$ cat src/rtl/femto_pkg.sv
// femto_pkg: shared definitions for the Femto sequencer and its accumulator ALU.
// Holds the opcode constants, the sequencer state enum and a helper that gives
// the number of 4-bit nibbles needed to load one {op, imm} program word.
package femto_pkg;

  localparam int unsigned OP_NOP  = 0;
  localparam int unsigned OP_LDI  = 1;
  localparam int unsigned OP_ADD  = 2;
  localparam int unsigned OP_NOT  = 3;
  localparam int unsigned OP_AND  = 4;
  localparam int unsigned OP_XOR  = 5;
  localparam int unsigned OP_STA  = 6;
  localparam int unsigned OP_DISP = 7;

  typedef enum logic {
    ST_LOAD,
    ST_RUN
  } state_t;

  // One opcode nibble followed by SIZE/4 immediate nibbles.
  function automatic int unsigned nib_count(input int unsigned size);
    return 1 + size / 4;
  endfunction

endpackage

$ cat src/rtl/femto_prog_mem.sv
// femto_prog_mem: program storage for the Femto sequencer.
// DEPTH x WIDTH array, synchronous write, asynchronous read, no reset.
// Ports:
//   i_clk    clock
//   i_we     write enable
//   i_waddr  write address
//   i_wdata  write data
//   i_raddr  read address
//   o_rdata  combinational read data
module femto_prog_mem #(
  parameter int unsigned WIDTH = 11,
  parameter int unsigned DEPTH = 8
) (
  input  logic                     i_clk,
  input  logic                     i_we,
  input  logic [$clog2(DEPTH)-1:0] i_waddr,
  input  logic [WIDTH-1:0]         i_wdata,
  input  logic [$clog2(DEPTH)-1:0] i_raddr,
  output logic [WIDTH-1:0]         o_rdata
);

  logic [WIDTH-1:0] r_mem [DEPTH];

  always_ff @(posedge i_clk) begin
    if (i_we) begin
      r_mem[i_waddr] <= i_wdata;
    end
  end

  assign o_rdata = r_mem[i_raddr];

endmodule

$ cat src/rtl/femto_sequencer.sv
// femto_sequencer: program loader and instruction issuer for the Femto ALU.
// LOAD mode assembles {op, imm} words from a nibble stream into program memory;
// RUN mode replays the program in a loop, one instruction per clock, and
// captures the ALU result into the display register on STA/DISP.
// Ports:
//   i_clk      clock, all state on rising edge
//   i_rst      synchronous active-high reset
//   i_run      1 = RUN mode, 0 = LOAD mode (level)
//   i_ld_en    nibble strobe, LOAD only
//   i_ld_nib   nibble data
//   i_alu_out  ALU combinational result
//   o_op       registered opcode to ALU
//   o_inp      registered operand to ALU
//   o_disp     registered display value
//   o_running  state is RUN
//   o_full     program memory is full
module femto_sequencer
  import femto_pkg::*;
#(
  parameter int unsigned OPSIZE = 3,
  parameter int unsigned SIZE   = 8,
  parameter int unsigned DEPTH  = 8
) (
  input  logic              i_clk,
  input  logic              i_rst,
  input  logic              i_run,
  input  logic              i_ld_en,
  input  logic [3:0]        i_ld_nib,
  input  logic [SIZE-1:0]   i_alu_out,
  output logic [OPSIZE-1:0] o_op,
  output logic [SIZE-1:0]   o_inp,
  output logic [SIZE-1:0]   o_disp,
  output logic              o_running,
  output logic              o_full
);

  localparam int unsigned NIB = nib_count(SIZE);
  localparam int unsigned AW  = $clog2(DEPTH);
  localparam int unsigned CW  = $clog2(NIB + 1);
  localparam int unsigned WW  = OPSIZE + SIZE;

  state_t            r_state,   w_state_next;
  logic [AW-1:0]     r_pc,      w_pc_next;
  logic [AW:0]       r_len,     w_len_next;
  logic [CW-1:0]     r_nib_cnt, w_nib_cnt_next;
  logic [OPSIZE-1:0] r_asm_op,  w_asm_op_next;
  logic [SIZE-1:0]   r_imm,     w_imm_next;
  logic [OPSIZE-1:0] r_op,      w_op_next;
  logic [SIZE-1:0]   r_inp,     w_inp_next;
  logic [SIZE-1:0]   r_disp,    w_disp_next;

  logic          w_full;
  logic          w_last_nib;
  logic [AW:0]   w_pc_inc;
  logic          w_mem_we;
  logic [WW-1:0] w_mem_wdata;
  logic [WW-1:0] w_mem_rdata;

  assign w_full     = (r_len == (AW + 1)'(DEPTH));
  assign w_last_nib = (r_nib_cnt == CW'(NIB - 1));
  assign w_pc_inc   = {1'b0, r_pc} + (AW + 1)'(1);

  // Immediate slots are written by position so the final nibble can go
  // straight to memory on the edge it arrives.
  always_comb begin
    w_imm_next = r_imm;
    for (int unsigned k = 0; k < NIB - 1; k++) begin
      if (r_nib_cnt == CW'(k + 1)) begin
        w_imm_next[k*4 +: 4] = i_ld_nib;
      end
    end
  end

  assign w_mem_wdata = {r_asm_op, w_imm_next};

  // Display capture is independent of mode.
  always_comb begin
    w_disp_next = r_disp;
    if (r_op == OPSIZE'(OP_STA) || r_op == OPSIZE'(OP_DISP)) begin
      w_disp_next = i_alu_out;
    end
  end

  always_comb begin
    w_state_next   = r_state;
    w_pc_next      = r_pc;
    w_len_next     = r_len;
    w_nib_cnt_next = r_nib_cnt;
    w_asm_op_next  = r_asm_op;
    w_op_next      = r_op;
    w_inp_next     = r_inp;
    w_mem_we       = 1'b0;

    unique case (r_state)
      ST_LOAD: begin
        // The ALU treats some non-zero NOP operands as writes, so hold 0/0.
        w_op_next  = '0;
        w_inp_next = '0;
        if (i_run) begin
          // Transition wins over a coincident nibble; partial word dropped.
          w_state_next   = ST_RUN;
          w_pc_next      = '0;
          w_nib_cnt_next = '0;
        end else if (i_ld_en && !w_full) begin
          if (r_nib_cnt == '0) begin
            w_asm_op_next = i_ld_nib[OPSIZE-1:0];
          end
          if (w_last_nib) begin
            w_mem_we       = 1'b1;
            w_len_next     = r_len + (AW + 1)'(1);
            w_nib_cnt_next = '0;
          end else begin
            w_nib_cnt_next = r_nib_cnt + CW'(1);
          end
        end
      end
      ST_RUN: begin
        if (!i_run) begin
          w_state_next = ST_LOAD;
          w_op_next    = '0;
          w_inp_next   = '0;
          w_pc_next    = '0;
          w_len_next   = '0;
        end else if (r_len == '0) begin
          w_op_next  = '0;
          w_inp_next = '0;
          w_pc_next  = '0;
        end else begin
          w_op_next  = w_mem_rdata[WW-1:SIZE];
          w_inp_next = w_mem_rdata[SIZE-1:0];
          w_pc_next  = (w_pc_inc == r_len) ? '0 : w_pc_inc[AW-1:0];
        end
      end
      default: begin
        w_state_next = ST_LOAD;
      end
    endcase
  end

  always_ff @(posedge i_clk) begin
    if (i_rst) begin
      r_state   <= ST_LOAD;
      r_pc      <= '0;
      r_len     <= '0;
      r_nib_cnt <= '0;
      r_asm_op  <= '0;
      r_imm     <= '0;
      r_op      <= '0;
      r_inp     <= '0;
      r_disp    <= '0;
    end else begin
      r_state   <= w_state_next;
      r_pc      <= w_pc_next;
      r_len     <= w_len_next;
      r_nib_cnt <= w_nib_cnt_next;
      r_asm_op  <= w_asm_op_next;
      if (r_state == ST_LOAD && !i_run && i_ld_en && !w_full) begin
        r_imm <= w_imm_next;
      end
      r_op      <= w_op_next;
      r_inp     <= w_inp_next;
      r_disp    <= w_disp_next;
    end
  end

  femto_prog_mem #(
    .WIDTH (WW),
    .DEPTH (DEPTH)
  ) u_prog_mem (
    .i_clk   (i_clk),
    .i_we    (w_mem_we & ~i_rst),
    .i_waddr (r_len[AW-1:0]),
    .i_wdata (w_mem_wdata),
    .i_raddr (r_pc),
    .o_rdata (w_mem_rdata)
  );

  assign o_op      = r_op;
  assign o_inp     = r_inp;
  assign o_disp    = r_disp;
  assign o_running = (r_state == ST_RUN);
  assign o_full    = w_full;

endmodule

$ cat config.mk
export PLATFORM = ihp-sg13g2
export DESIGN_NAME = femto_sequencer
export DESIGN_NICKNAME = d
export VERILOG_FILES = /design/src/rtl/femto_pkg.sv /design/src/rtl/femto_prog_mem.sv /design/src/rtl/femto_sequencer.sv
export SDC_FILE = /design/constraint.sdc
export NUM_CORES = 1
export LEC_CHECK = 0
export ABC_AREA = 1
export BUFFER_PORTS_ARGS = -buffer_cell sg13g2_buf_2
export CAP_MARGIN = 10
export CORE_MARGIN = 30
export CORE_UTILIZATION = 44
export CTS_BUF_LIST = sg13g2_buf_4 sg13g2_buf_8
export DETAILED_ROUTE_END_ITERATION = 8
export GPL_ROUTABILITY_DRIVEN = 1
export PLACE_DENSITY = 0.69
export SETUP_SLACK_MARGIN = 0.2
export SLEW_MARGIN = 30
export SYNTH_ARGS = -nofsm -noshare
export SYNTH_HDL_FRONTEND = slang
export SYNTH_SLANG_ARGS = --single-unit
$ cat constraint.sdc
create_clock -name i_clk -period 1.3 [get_ports i_clk]
set_input_delay 0.26 -clock i_clk [delete_from_list [all_inputs] [get_ports i_clk]]
set_output_delay 0.26 -clock i_clk [all_outputs]
set_load 0.05 [all_outputs]
# Yosys cells after proc, flatten, opt, wreduce, memory -nomap -nowiden
# Memories as Yosys holds them, arrays and structs flattened. A register that Yosys moved wholly into a read port is not among the register bits.
# Index checks and enable logic that the tools add are counted.
[classes] n_eq_ne=11 n_reduce_logical=13 bitwise_logic=4 n_addsub=3 muxes=30
[ops] cell="2-to-1 mux 3 bit" n=8
[ops] cell="2-to-1 mux 4 bit" n=6
[ops] cell="2-to-1 mux 8 bit" n=2
[ops] cell="one-hot mux 8 bit (2 select lines)" n=1
[ops] cell="one-hot mux 3 bit (2 select lines)" n=2
[ops] cell="inequality test 2 bit, second input constant" n=5
[ops] cell="one-hot mux 4 bit (2 select lines)" n=1
[ops] cell="AND reduction 4 bit" n=2
[ops] cell="2-to-1 mux 1 bit" n=7
[ops] cell="== test 3 bit, second input constant" n=2
[ops] cell="2-to-1 mux 2 bit" n=3
[ops] cell="adder 3 x 1 -> 4 bit, second input constant" n=1
[ops] cell="adder 4 x 1 -> 4 bit, second input constant" n=1
[ops] cell="== test 4 bit" n=1
[ops] cell="== test 4 bit, second input constant" n=1
[ops] cell="logical AND 1 bit" n=4
[ops] cell="zero test 4 bit" n=1
[ops] cell="NOT 1 bit" n=3
[ops] cell="adder 2 x 1 -> 2 bit, second input constant" n=1
[ops] cell="== test 2 x 1 -> 1 bit, second input constant" n=1
[ops] cell="== test 2 bit, second input constant" n=1
[ops] cell="zero test 1 bit" n=2
[ops] cell="zero test 2 bit" n=1
[ops] cell="AND reduction 2 bit" n=1
[ops] cell="3 further kinds" n=3
[word_totals] memories=1 regBits=40 ram_bits=88 inputBits=16
[mem_list] memory="u_prog_mem.r_mem" words=8 word_bits=11 rd=1 rd_ports_with_merged_regs=1 write_ports=1 line_no="femto_prog_mem.sv:22" text="logic [WIDTH-1:0] r_mem [DEPTH];"

# Depth between registers and ports, before layout
# Gate-level depths: netlist of the first run.
[logic_depth] word_depth=9 ltp_mapped=11

# Cells and area by module
# A second synthesis of the first run with hierarchy kept.
[hier_totals] cells_unflattened=796 area_unflattened_um2=11833.5
[modules_own_cells] mod="femto_prog_mem" area_each_um2=8371.6 n_inst=1 cells_each=579
[modules_own_cells] mod="femto_sequencer" area_each_um2=3461.9 n_inst=1 cells_each=217

# Worst setup path before layout of the first run
# No wires, ideal clock.
[synth_path] path_type="register -> register" start="register r_state, in the netlist o_running" end="memory u_prog_mem.r_mem[4][1]" slack_ns=0.113 required_time_ns=1.170 setup_time_ns=0.130 path_stages_with_launch=8 period_less_slack_ns=1.187 arrival_time_ns=1.057 cell_sequence="dfrbpq_1 > nor2_2 > nand2_2 > buf_8 > nor3_2 > nand2_2 > buf_4 > o21ai_1"
[synth_between] elab_chain_len=4
[synth_lines] item="from (decl)" line_no="femto_sequencer.sv:42" text="state_t r_state, w_state_next;"
[synth_lines] item="from (signal assigned)" line_no="femto_sequencer.sv:152" text="r_state <= w_state_next;"
[synth_lines] item="2-to-1 mux 1 bit" line_no="femto_sequencer.sv:94" text="unique case (r_state)"
[synth_lines] item="AND 1 bit" line_no="femto_sequencer.sv:171" text=".i_we (w_mem_we & ~i_rst),"
[synth_lines] item="2-to-1 mux 1 bit" line_no="femto_prog_mem.sv:25" text="if (i_we) begin"
[synth_lines] item="2-to-1 mux 1 bit (implied by the code)" line_no="femto_prog_mem.sv:26" text="r_mem[i_waddr] <= i_wdata;"
[synth_lines] item="to (decl)" line_no="femto_prog_mem.sv:22"
# No other way between the ends.

# Final worst setup path of the first run
[layout_path] start="register r_nib_cnt[1]" end="memory u_prog_mem.r_mem[2][2]"
[layout_between] elab_chain_len=8 word_cells_on_any_way=10 classes_between="eq/ne (2); mux (7); bitwise (1)"
[layout_lines] item="from (decl)" line_no="femto_sequencer.sv:45" text="logic [CW-1:0] r_nib_cnt, w_nib_cnt_next;"
[layout_lines] item="from (signal assigned)" line_no="femto_sequencer.sv:155" text="r_nib_cnt <= w_nib_cnt_next;"
[layout_lines] item="== test 2 bit" line_no="femto_sequencer.sv:60" text="assign w_last_nib = (r_nib_cnt == CW'(NIB - 1));"
[layout_lines] item="2-to-1 mux 1 bit" line_no="femto_sequencer.sv:108" text="if (w_last_nib) begin"
[layout_lines] item="2-to-1 mux 1 bit" line_no="femto_sequencer.sv:104" text="end else if (i_ld_en && !w_full) begin"
[layout_lines] item="2-to-1 mux 1 bit" line_no="femto_sequencer.sv:99" text="if (i_run) begin"
[layout_lines] item="2-to-1 mux 1 bit" line_no="femto_sequencer.sv:94"
[layout_lines] item="AND 1 bit" line_no="femto_sequencer.sv:171"
[layout_lines] item="2-to-1 mux 1 bit" line_no="femto_prog_mem.sv:25"
[layout_lines] item="2-to-1 mux 1 bit (implied by the code)" line_no="femto_prog_mem.sv:26"
# Parallel ways exist; a longest one is shown, timed or not.

==> results of run 1 <==
layout make-up:
class / count / area, sq um / area share
timing repair buffer: 142 / 1910 / 0.128
sequential: 131 / 6430 / 0.430
multi-input combinational: 460 / 4150 / 0.278
clock inverter: 3 / 16.3 / 0.00109
inverter: 59 / 327 / 0.0219
clock buffer: 49 / 1160 / 0.0774
tie: 131 / 951 / 0.0637
repair_timing:
action	CTS	global route
gates resized for setup	70	63
setup endpoints to repair	104	114
setup buffers	14	8
pin swaps	14	10
cells in the final DEF (no fill, tap or decap), drive strengths merged:
cell type | Yosys | layout
dfrbpq | 131 | 131
a22oi | 1 | 1
o21ai | 138 | 138
nor2 | 27 | 27
nand4 | 1 | 1
tiehi | 1 | 131
nor2b | 1 | 1
and3 | 11 | 11
xnor2 | 3 | 3
buf | 54 | 191
a21oi | 51 | 51
nor3 | 4 | 4
inv | 59 | 62
nand3 | 51 | 51
nand2b | 46 | 46
nand2 | 125 | 125
xor2 | 1 | 1
worst max-delay path, cell delays in order, from the launching register on:
cell	delay (ns)
dfrbpq_1	0.22
inv_1	0.06
nor2_2	0.07
nand2_2	0.07
nor3_2	0.11
buf_2	0.13
nand2_2	0.09
buf_8	0.11
buf_16	0.08
o21ai_1	0.08
sequential cells by signal (all words and copies together) (netlist names), named ones only:
register / flops
o_op: 3
r_pc: 3
u_prog_mem.r_mem: 88
o_disp: 8
o_inp: 8
r_asm_op: 3
o_running: 1
r_len: 4
r_nib_cnt: 2
r_imm: 8
power groups by stage:
stage | Clock (mW) | Sequential [mW] | Combinational, mW
final | 4.07 | 5.50 | 0.206
after global routing | 4.32 | 5.50 | 0.235
after CTS | 4.12 | 5.50 | 0.193
after detailed placement | 0 | 5.55 | 0.190
after global placement | 0 | 5.55 | 0.190
after floorplan | 0 | 5.55 | 0.125
worst paths after layout:
| kind | from | endpoint | slack [ns] | cells after the start |
|---|---|---|---|---|
| setup / recovery | r_nib_cnt[1] | u_prog_mem.r_mem[2][2] | 0.13 | 9 |
| hold / removal | i_alu_out[5] | o_disp[5] | 0.17 | 3 |
| setup reg to reg | r_nib_cnt[1] | u_prog_mem.r_mem[2][2] | 0.13 | 9 |
| hold reg to reg | u_prog_mem.r_mem[1][8] | u_prog_mem.r_mem[1][8] | 0.28 | 2 |
through the flow:
step | total power, mW | std cells | hold WS [ns] | setup slack [ns]
finish | 9.79 | 975 | 0.169 | 0.128
global route | 10.1 | 975 | 0.155 | 0.0646
CTS | 9.82 | 967 | 0.146 | 0.143
detailed placement | 5.74 | 901 | 0.279 | 0.00907
global placement | 5.74 | 901 | 0.275 | 0.0216
floorplan | 5.67 | 835 | 0.265 | 0.203
cells in the mapped netlist:
| master | count |
|---|---|
| a21oi_1 | 50 |
| a21oi_2 | 1 |
| a22oi_1 | 1 |
| and3_1 | 11 |
| buf_1 | 30 |
| buf_2 | 5 |
| buf_4 | 15 |
| buf_8 | 4 |
| dfrbpq_1 | 131 |
| inv_1 | 59 |
| nand2_1 | 118 |
| nand2_2 | 7 |
| nand2b_1 | 45 |
| nand2b_2 | 1 |
| nand3_1 | 51 |
| nand4_1 | 1 |
| nor2_1 | 25 |
| nor2_2 | 2 |
| nor2b_1 | 1 |
| nor3_1 | 1 |
| nor3_2 | 3 |
| o21ai_1 | 138 |
| tiehi | 1 |
| xnor2_1 | 3 |
| xor2_1 | 1 |
per-layer routing:
layer | global-route usage | vias up
Metal3 | 0.0957 | 107
Metal2 | 0.147 | 2231
Metal5 | 0 | -
Metal4 | 0.000449 | 5
Metal1 | - | 2823
cell families after synthesis:
logic type | share of synthesized area
compound gates | 0.153
xor+xnor | 0.00512
buf+inv | 0.0790
flops | 0.565
other cells | 0.000639
simple gates | 0.197
==> metrics.yaml, run 1 <==
status: "finished with violations"
violations: "max-fanout violations"
vias_per_cell: 5.30
fin_util: 0.587
place_area_sq_um: 12800
core_sq_um: 25500
synth.ff_latch_count: 131
synth_cell_types: 25
synth_area_leaders: "dfrbpq_1, o21ai_1, nand2_1, nand3_1, a21oi_1"
ios: 37
grt_first_pass_wirelength_um: 33600
grt_usage: 0.0595
postSynthCellCount: 705
leakagePower_nw: 752
fin_area_sq_um: 14900
cts_tree: "done"
insertion_delay_ns: 0.30
end_kind: "flip-flop"
ys_seq_area_frac: 0.565
cts_htree_levels: 5
fmax_mhz: 853
syn_area_sq_um: 11300
gp_congestion: 0.499
power_density_nw_per_um2: 655
skew_ns: 0.00909
drtIter0Drc: 234
slew_headroom: 0.879
rsz0062_at_grt: "yes"
cts.sinks: 131
critPathKind: "reg -> reg"
root_buffer: "buf_8"
die_height_um: 221
syn2layout_area_growth_pct: 31.6
placementRows: 42
ant_nets: 0
grt_overflow: 0
grt_pass1_vias: 5151
drc: 0
slew_viol_final: 0
pwr-share-comb: 0.021
period_minus_slack_ns: 1.17
fp.dieW_um: 221
well_tap_count: 0
dp_hpwl_um: 15400
initial_core_util: 0.446
drv_fanout: 1
synth_top_area_frac: 0.565
top_layer: "Metal5"
wire_per_inst_um: 22.2
intPower_mw: 8.31
wl_metal3_um: 9360
dieArea_sq_um: 48700
ir_drop_mv: 10.9
fillers: 1352
cp_max_fo: 8
start_kind: "flip-flop"
antenna_found_initial: 0
worst_slew_pin_slew_ns: 0.304
antenna_cells: 0
drive_gt1_frac: 0.215
setup_viol: 0
clk_path_buf_depth: 3
vias: 5166
netSwitchingFraction: 0.151
period_share: 0.902
wl_metal2_um: 11400
power_switching_mw: 1.48
p_seq_frac: 0.563
drv_cap: 0
yosysWarnings: 1
worst_ep_required_time_ns: 1.47
io_buffers: 36
worstHoldPathType: "in -> reg"
dr_wl_metal4_um: 779
routed_wl_um: 21600
numCtsBuffers: 49
avgSynthCellArea_sq_um: 16.1
worstPathArrival_ns: 1.34
clkPwrFrac: 0.416
synth.largest_area_cell: "dfrbpq_1"
nNetsFinal: 990
drtPass1Iterations: 4
clkTransAtPathRegs_ns: 0.03
finalHoldViolCount: 0
holdBufCountCts: 0
grt_max_degree: 17
tns_ns: 0
No activity file was read; power rests on OpenSTA's default activity.
==> inputs of run 2 (changes only) <==
--- a/config.mk
+++ b/config.mk
@@ -13,7 +13,7 @@
 export CTS_BUF_LIST = sg13g2_buf_4 sg13g2_buf_8
 export DETAILED_ROUTE_END_ITERATION = 8
 export GPL_ROUTABILITY_DRIVEN = 1
-export PLACE_DENSITY = 0.69
+export PLACE_DENSITY = 0.71
 export SETUP_SLACK_MARGIN = 0.2
 export SLEW_MARGIN = 30
 export SYNTH_ARGS = -nofsm -noshare
==> constraint.sdc (replaced) <==
create_clock -name i_clk -period 1.06 [get_ports i_clk]
set_input_delay 0.212 -clock i_clk [delete_from_list [all_inputs] [get_ports i_clk]]
set_output_delay 0.212 -clock i_clk [all_outputs]
set_load 0.05 [all_outputs]
==> metrics.yaml, run 2 (synthesis gave the netlist of run 1 again) <==
status: "finished with violations"
violations: "max-fanout violations, negative setup slack"
crit_family: "simple AND/OR/NAND/NOR gates"
dp_hpwl_um: 15600  # +1.1%
drtPass1Iterations: 5  # +1
critPathMaxStageDelay_ns: 0.19  # -0.03 ns
pre_cts_slack_ns: -0.158  # -0.167 ns
layout_setup_ws_ns: -0.131  # -0.258 ns
place_area_sq_um: 13200  # +3.3%
dr_wl_metal4_um: 762  # -2.2%
worstHoldPathType: "in -> reg"
cts_htree_levels: 5  # unchanged
ant_nets: 0  # unchanged
antenna_cells: 0  # unchanged
grt_max_degree: 17  # unchanged
antenna_found_initial: 0  # unchanged
setup_viol: 104  # +104
ir_drop_mv: 28.4  # +160%
grt_pass1_vias: 5342  # +3.7%
routed_wl_um: 22700  # +5.0%
fin_util: 0.620  # +0.0338
dieArea_sq_um: 48700  # unchanged
finalHoldViolCount: 0  # unchanged
drtIter0Drc: 225  # -3.8%
vias_per_cell: 5.36  # +1.2%
end_kind: "flip-flop"
period_minus_slack_ns: 1.19  # +0.0185 ns
drv_cap: 0  # unchanged
path_buf_inv: 3  # -1
leakagePower_nw: 722  # -3.9%
rsz0062_at_grt: "yes"
regMostFlops: "u_prog_mem.r_mem"
skew_ns: 0.00616  # -0.00293 ns
grt_overflow: 0  # unchanged
drc: 0  # unchanged
cts.sinks: 131  # unchanged
final_common_cell: "o21ai_1"
fillers: 1299  # -3.9%
drv_fanout: 1  # unchanged
die_height_um: 221  # unchanged
well_tap_count: 0  # unchanged
gp_congestion: 0.491  # -1.7%
cts_tree: "done"
fmax_mhz: 840  # -1.5%
slew_headroom: 0.909  # +0.0306
fin_area_sq_um: 15800  # +5.8%
period_share: 1.12  # +0.222
initial_core_util: 0.446  # unchanged
grt_first_pass_wirelength_um: 34100  # +1.5%
nNetsFinal: 1021  # +3.1%
wl_metal3_um: 9700  # +3.5%
critPathKind: "reg -> reg"
grt_usage: 0.0603  # +0.000734
ios: 37  # unchanged
insertion_delay_ns: 0.30  # about the same
mostFrequentLayoutCells: "o21ai_1, tiehi, dfrbpq_1"
largest_reg_flops: 88  # unchanged
worst_ep_required_time_ns: 1.22  # -0.25 ns
fp.dieW_um: 221  # unchanged
slew_viol_final: 0  # unchanged
numCtsBuffers: 49  # unchanged
wire_per_inst_um: 22.5  # +1.6%
start_kind: "flip-flop"
cpMaxStageDelayCell: "dfrbpq_2"
clkTransAtPathRegs_ns: 0.03  # about the same
placementRows: 42  # unchanged
power_density_nw_per_um2: 769  # +17%
drive_gt1_frac: 0.243  # +0.0277
worst_hold_slack_ns: 0.0973  # -0.0722 ns
cp_max_fo: 4  # -4
worstPathArrival_ns: 1.35  # about the same
syn2layout_area_growth_pct: 39.2
wl_metal2_um: 12200  # +7.1%
clk_path_buf_depth: 3  # unchanged
root_buffer: "buf_8"
r2r_slack_ns: -0.13  # -0.26 ns
vias: 5405  # +4.6%
io_buffers: 36  # unchanged
worst_slew_pin_slew_ns: 0.228  # -0.0767 ns
path_cells: "nor3_2, a21oi_2, nand2_2, buf_1, nor3_2, nand2_2, buf_8, buf_1, o21ai_1"
core_sq_um: 25500  # unchanged
p_total_mw: 12.1  # +24%
-- run 2: per-stage QoR --
| step | setup TNS (ns) | instances |
|---|---|---|
| after floorplan | -1.26 | 835 |
| after global placement | -7.83 | 924 |
| after detailed placement | -10.55 | 924 |
| after CTS | -4.45 | 995 |
| after global routing | -15.56 | 1008 |
| final | -8.79 | 1008 |
-- run 2: cell type report --
cell class                 instances  area (sq um)  share of cell area
sequential                       131          6450               0.408
multi-input combinational        460          4160               0.264
tie                              131           951              0.0602
clock buffer                      49          1160              0.0732
inverter                          59           356              0.0225
clock inverter                     5          27.2             0.00172
timing repair buffer             173          2690               0.170
-- run 2: timing repair --
item,CTS,global route
hold buffers,0,0
pin swaps,18,16
setup buffers,17,13
gates resized for setup,80,93
endpoints found under the setup margin,135,146
endpoints found under the hold margin,0,0
-- run 2: layer usage --
layer	up-vias	part of all wire	global-route usage
Metal1	2896	-	-
Metal4	4	0.034	0
Metal5	-	0.00026	0
Metal2	2365	0.54	0.148
Metal3	140	0.43	0.0986
-- run 2: worst reg2reg max path: stages, from the launching register on --
cell and delay [ns]:
dfrbpq_2 0.19, nor3_2 0.05, a21oi_2 0.07, nand2_2 0.08
buf_1 0.09, nor3_2 0.17, nand2_2 0.12, buf_8 0.11
buf_1 0.07, o21ai_1 0.10
-- run 2: where the power goes --
group | total, mW | switching, mW | internal [mW]
Clock | 5.04 | 1.66 | 3.39
Sequential | 6.75 | 0.0117 | 6.74
Combinational | 0.348 | 0.209 | 0.139
-- run 2: final timing paths --
path,start,to,depth (start not counted)
worst max-delay path,r_len[1],u_prog_mem.r_mem[3][4],9
worst min-delay path,i_ld_nib[1],r_asm_op[1],3
worst max register to register,r_len[1],u_prog_mem.r_mem[3][4],9
worst min register to register,u_prog_mem.r_mem[0][0],u_prog_mem.r_mem[0][0],2
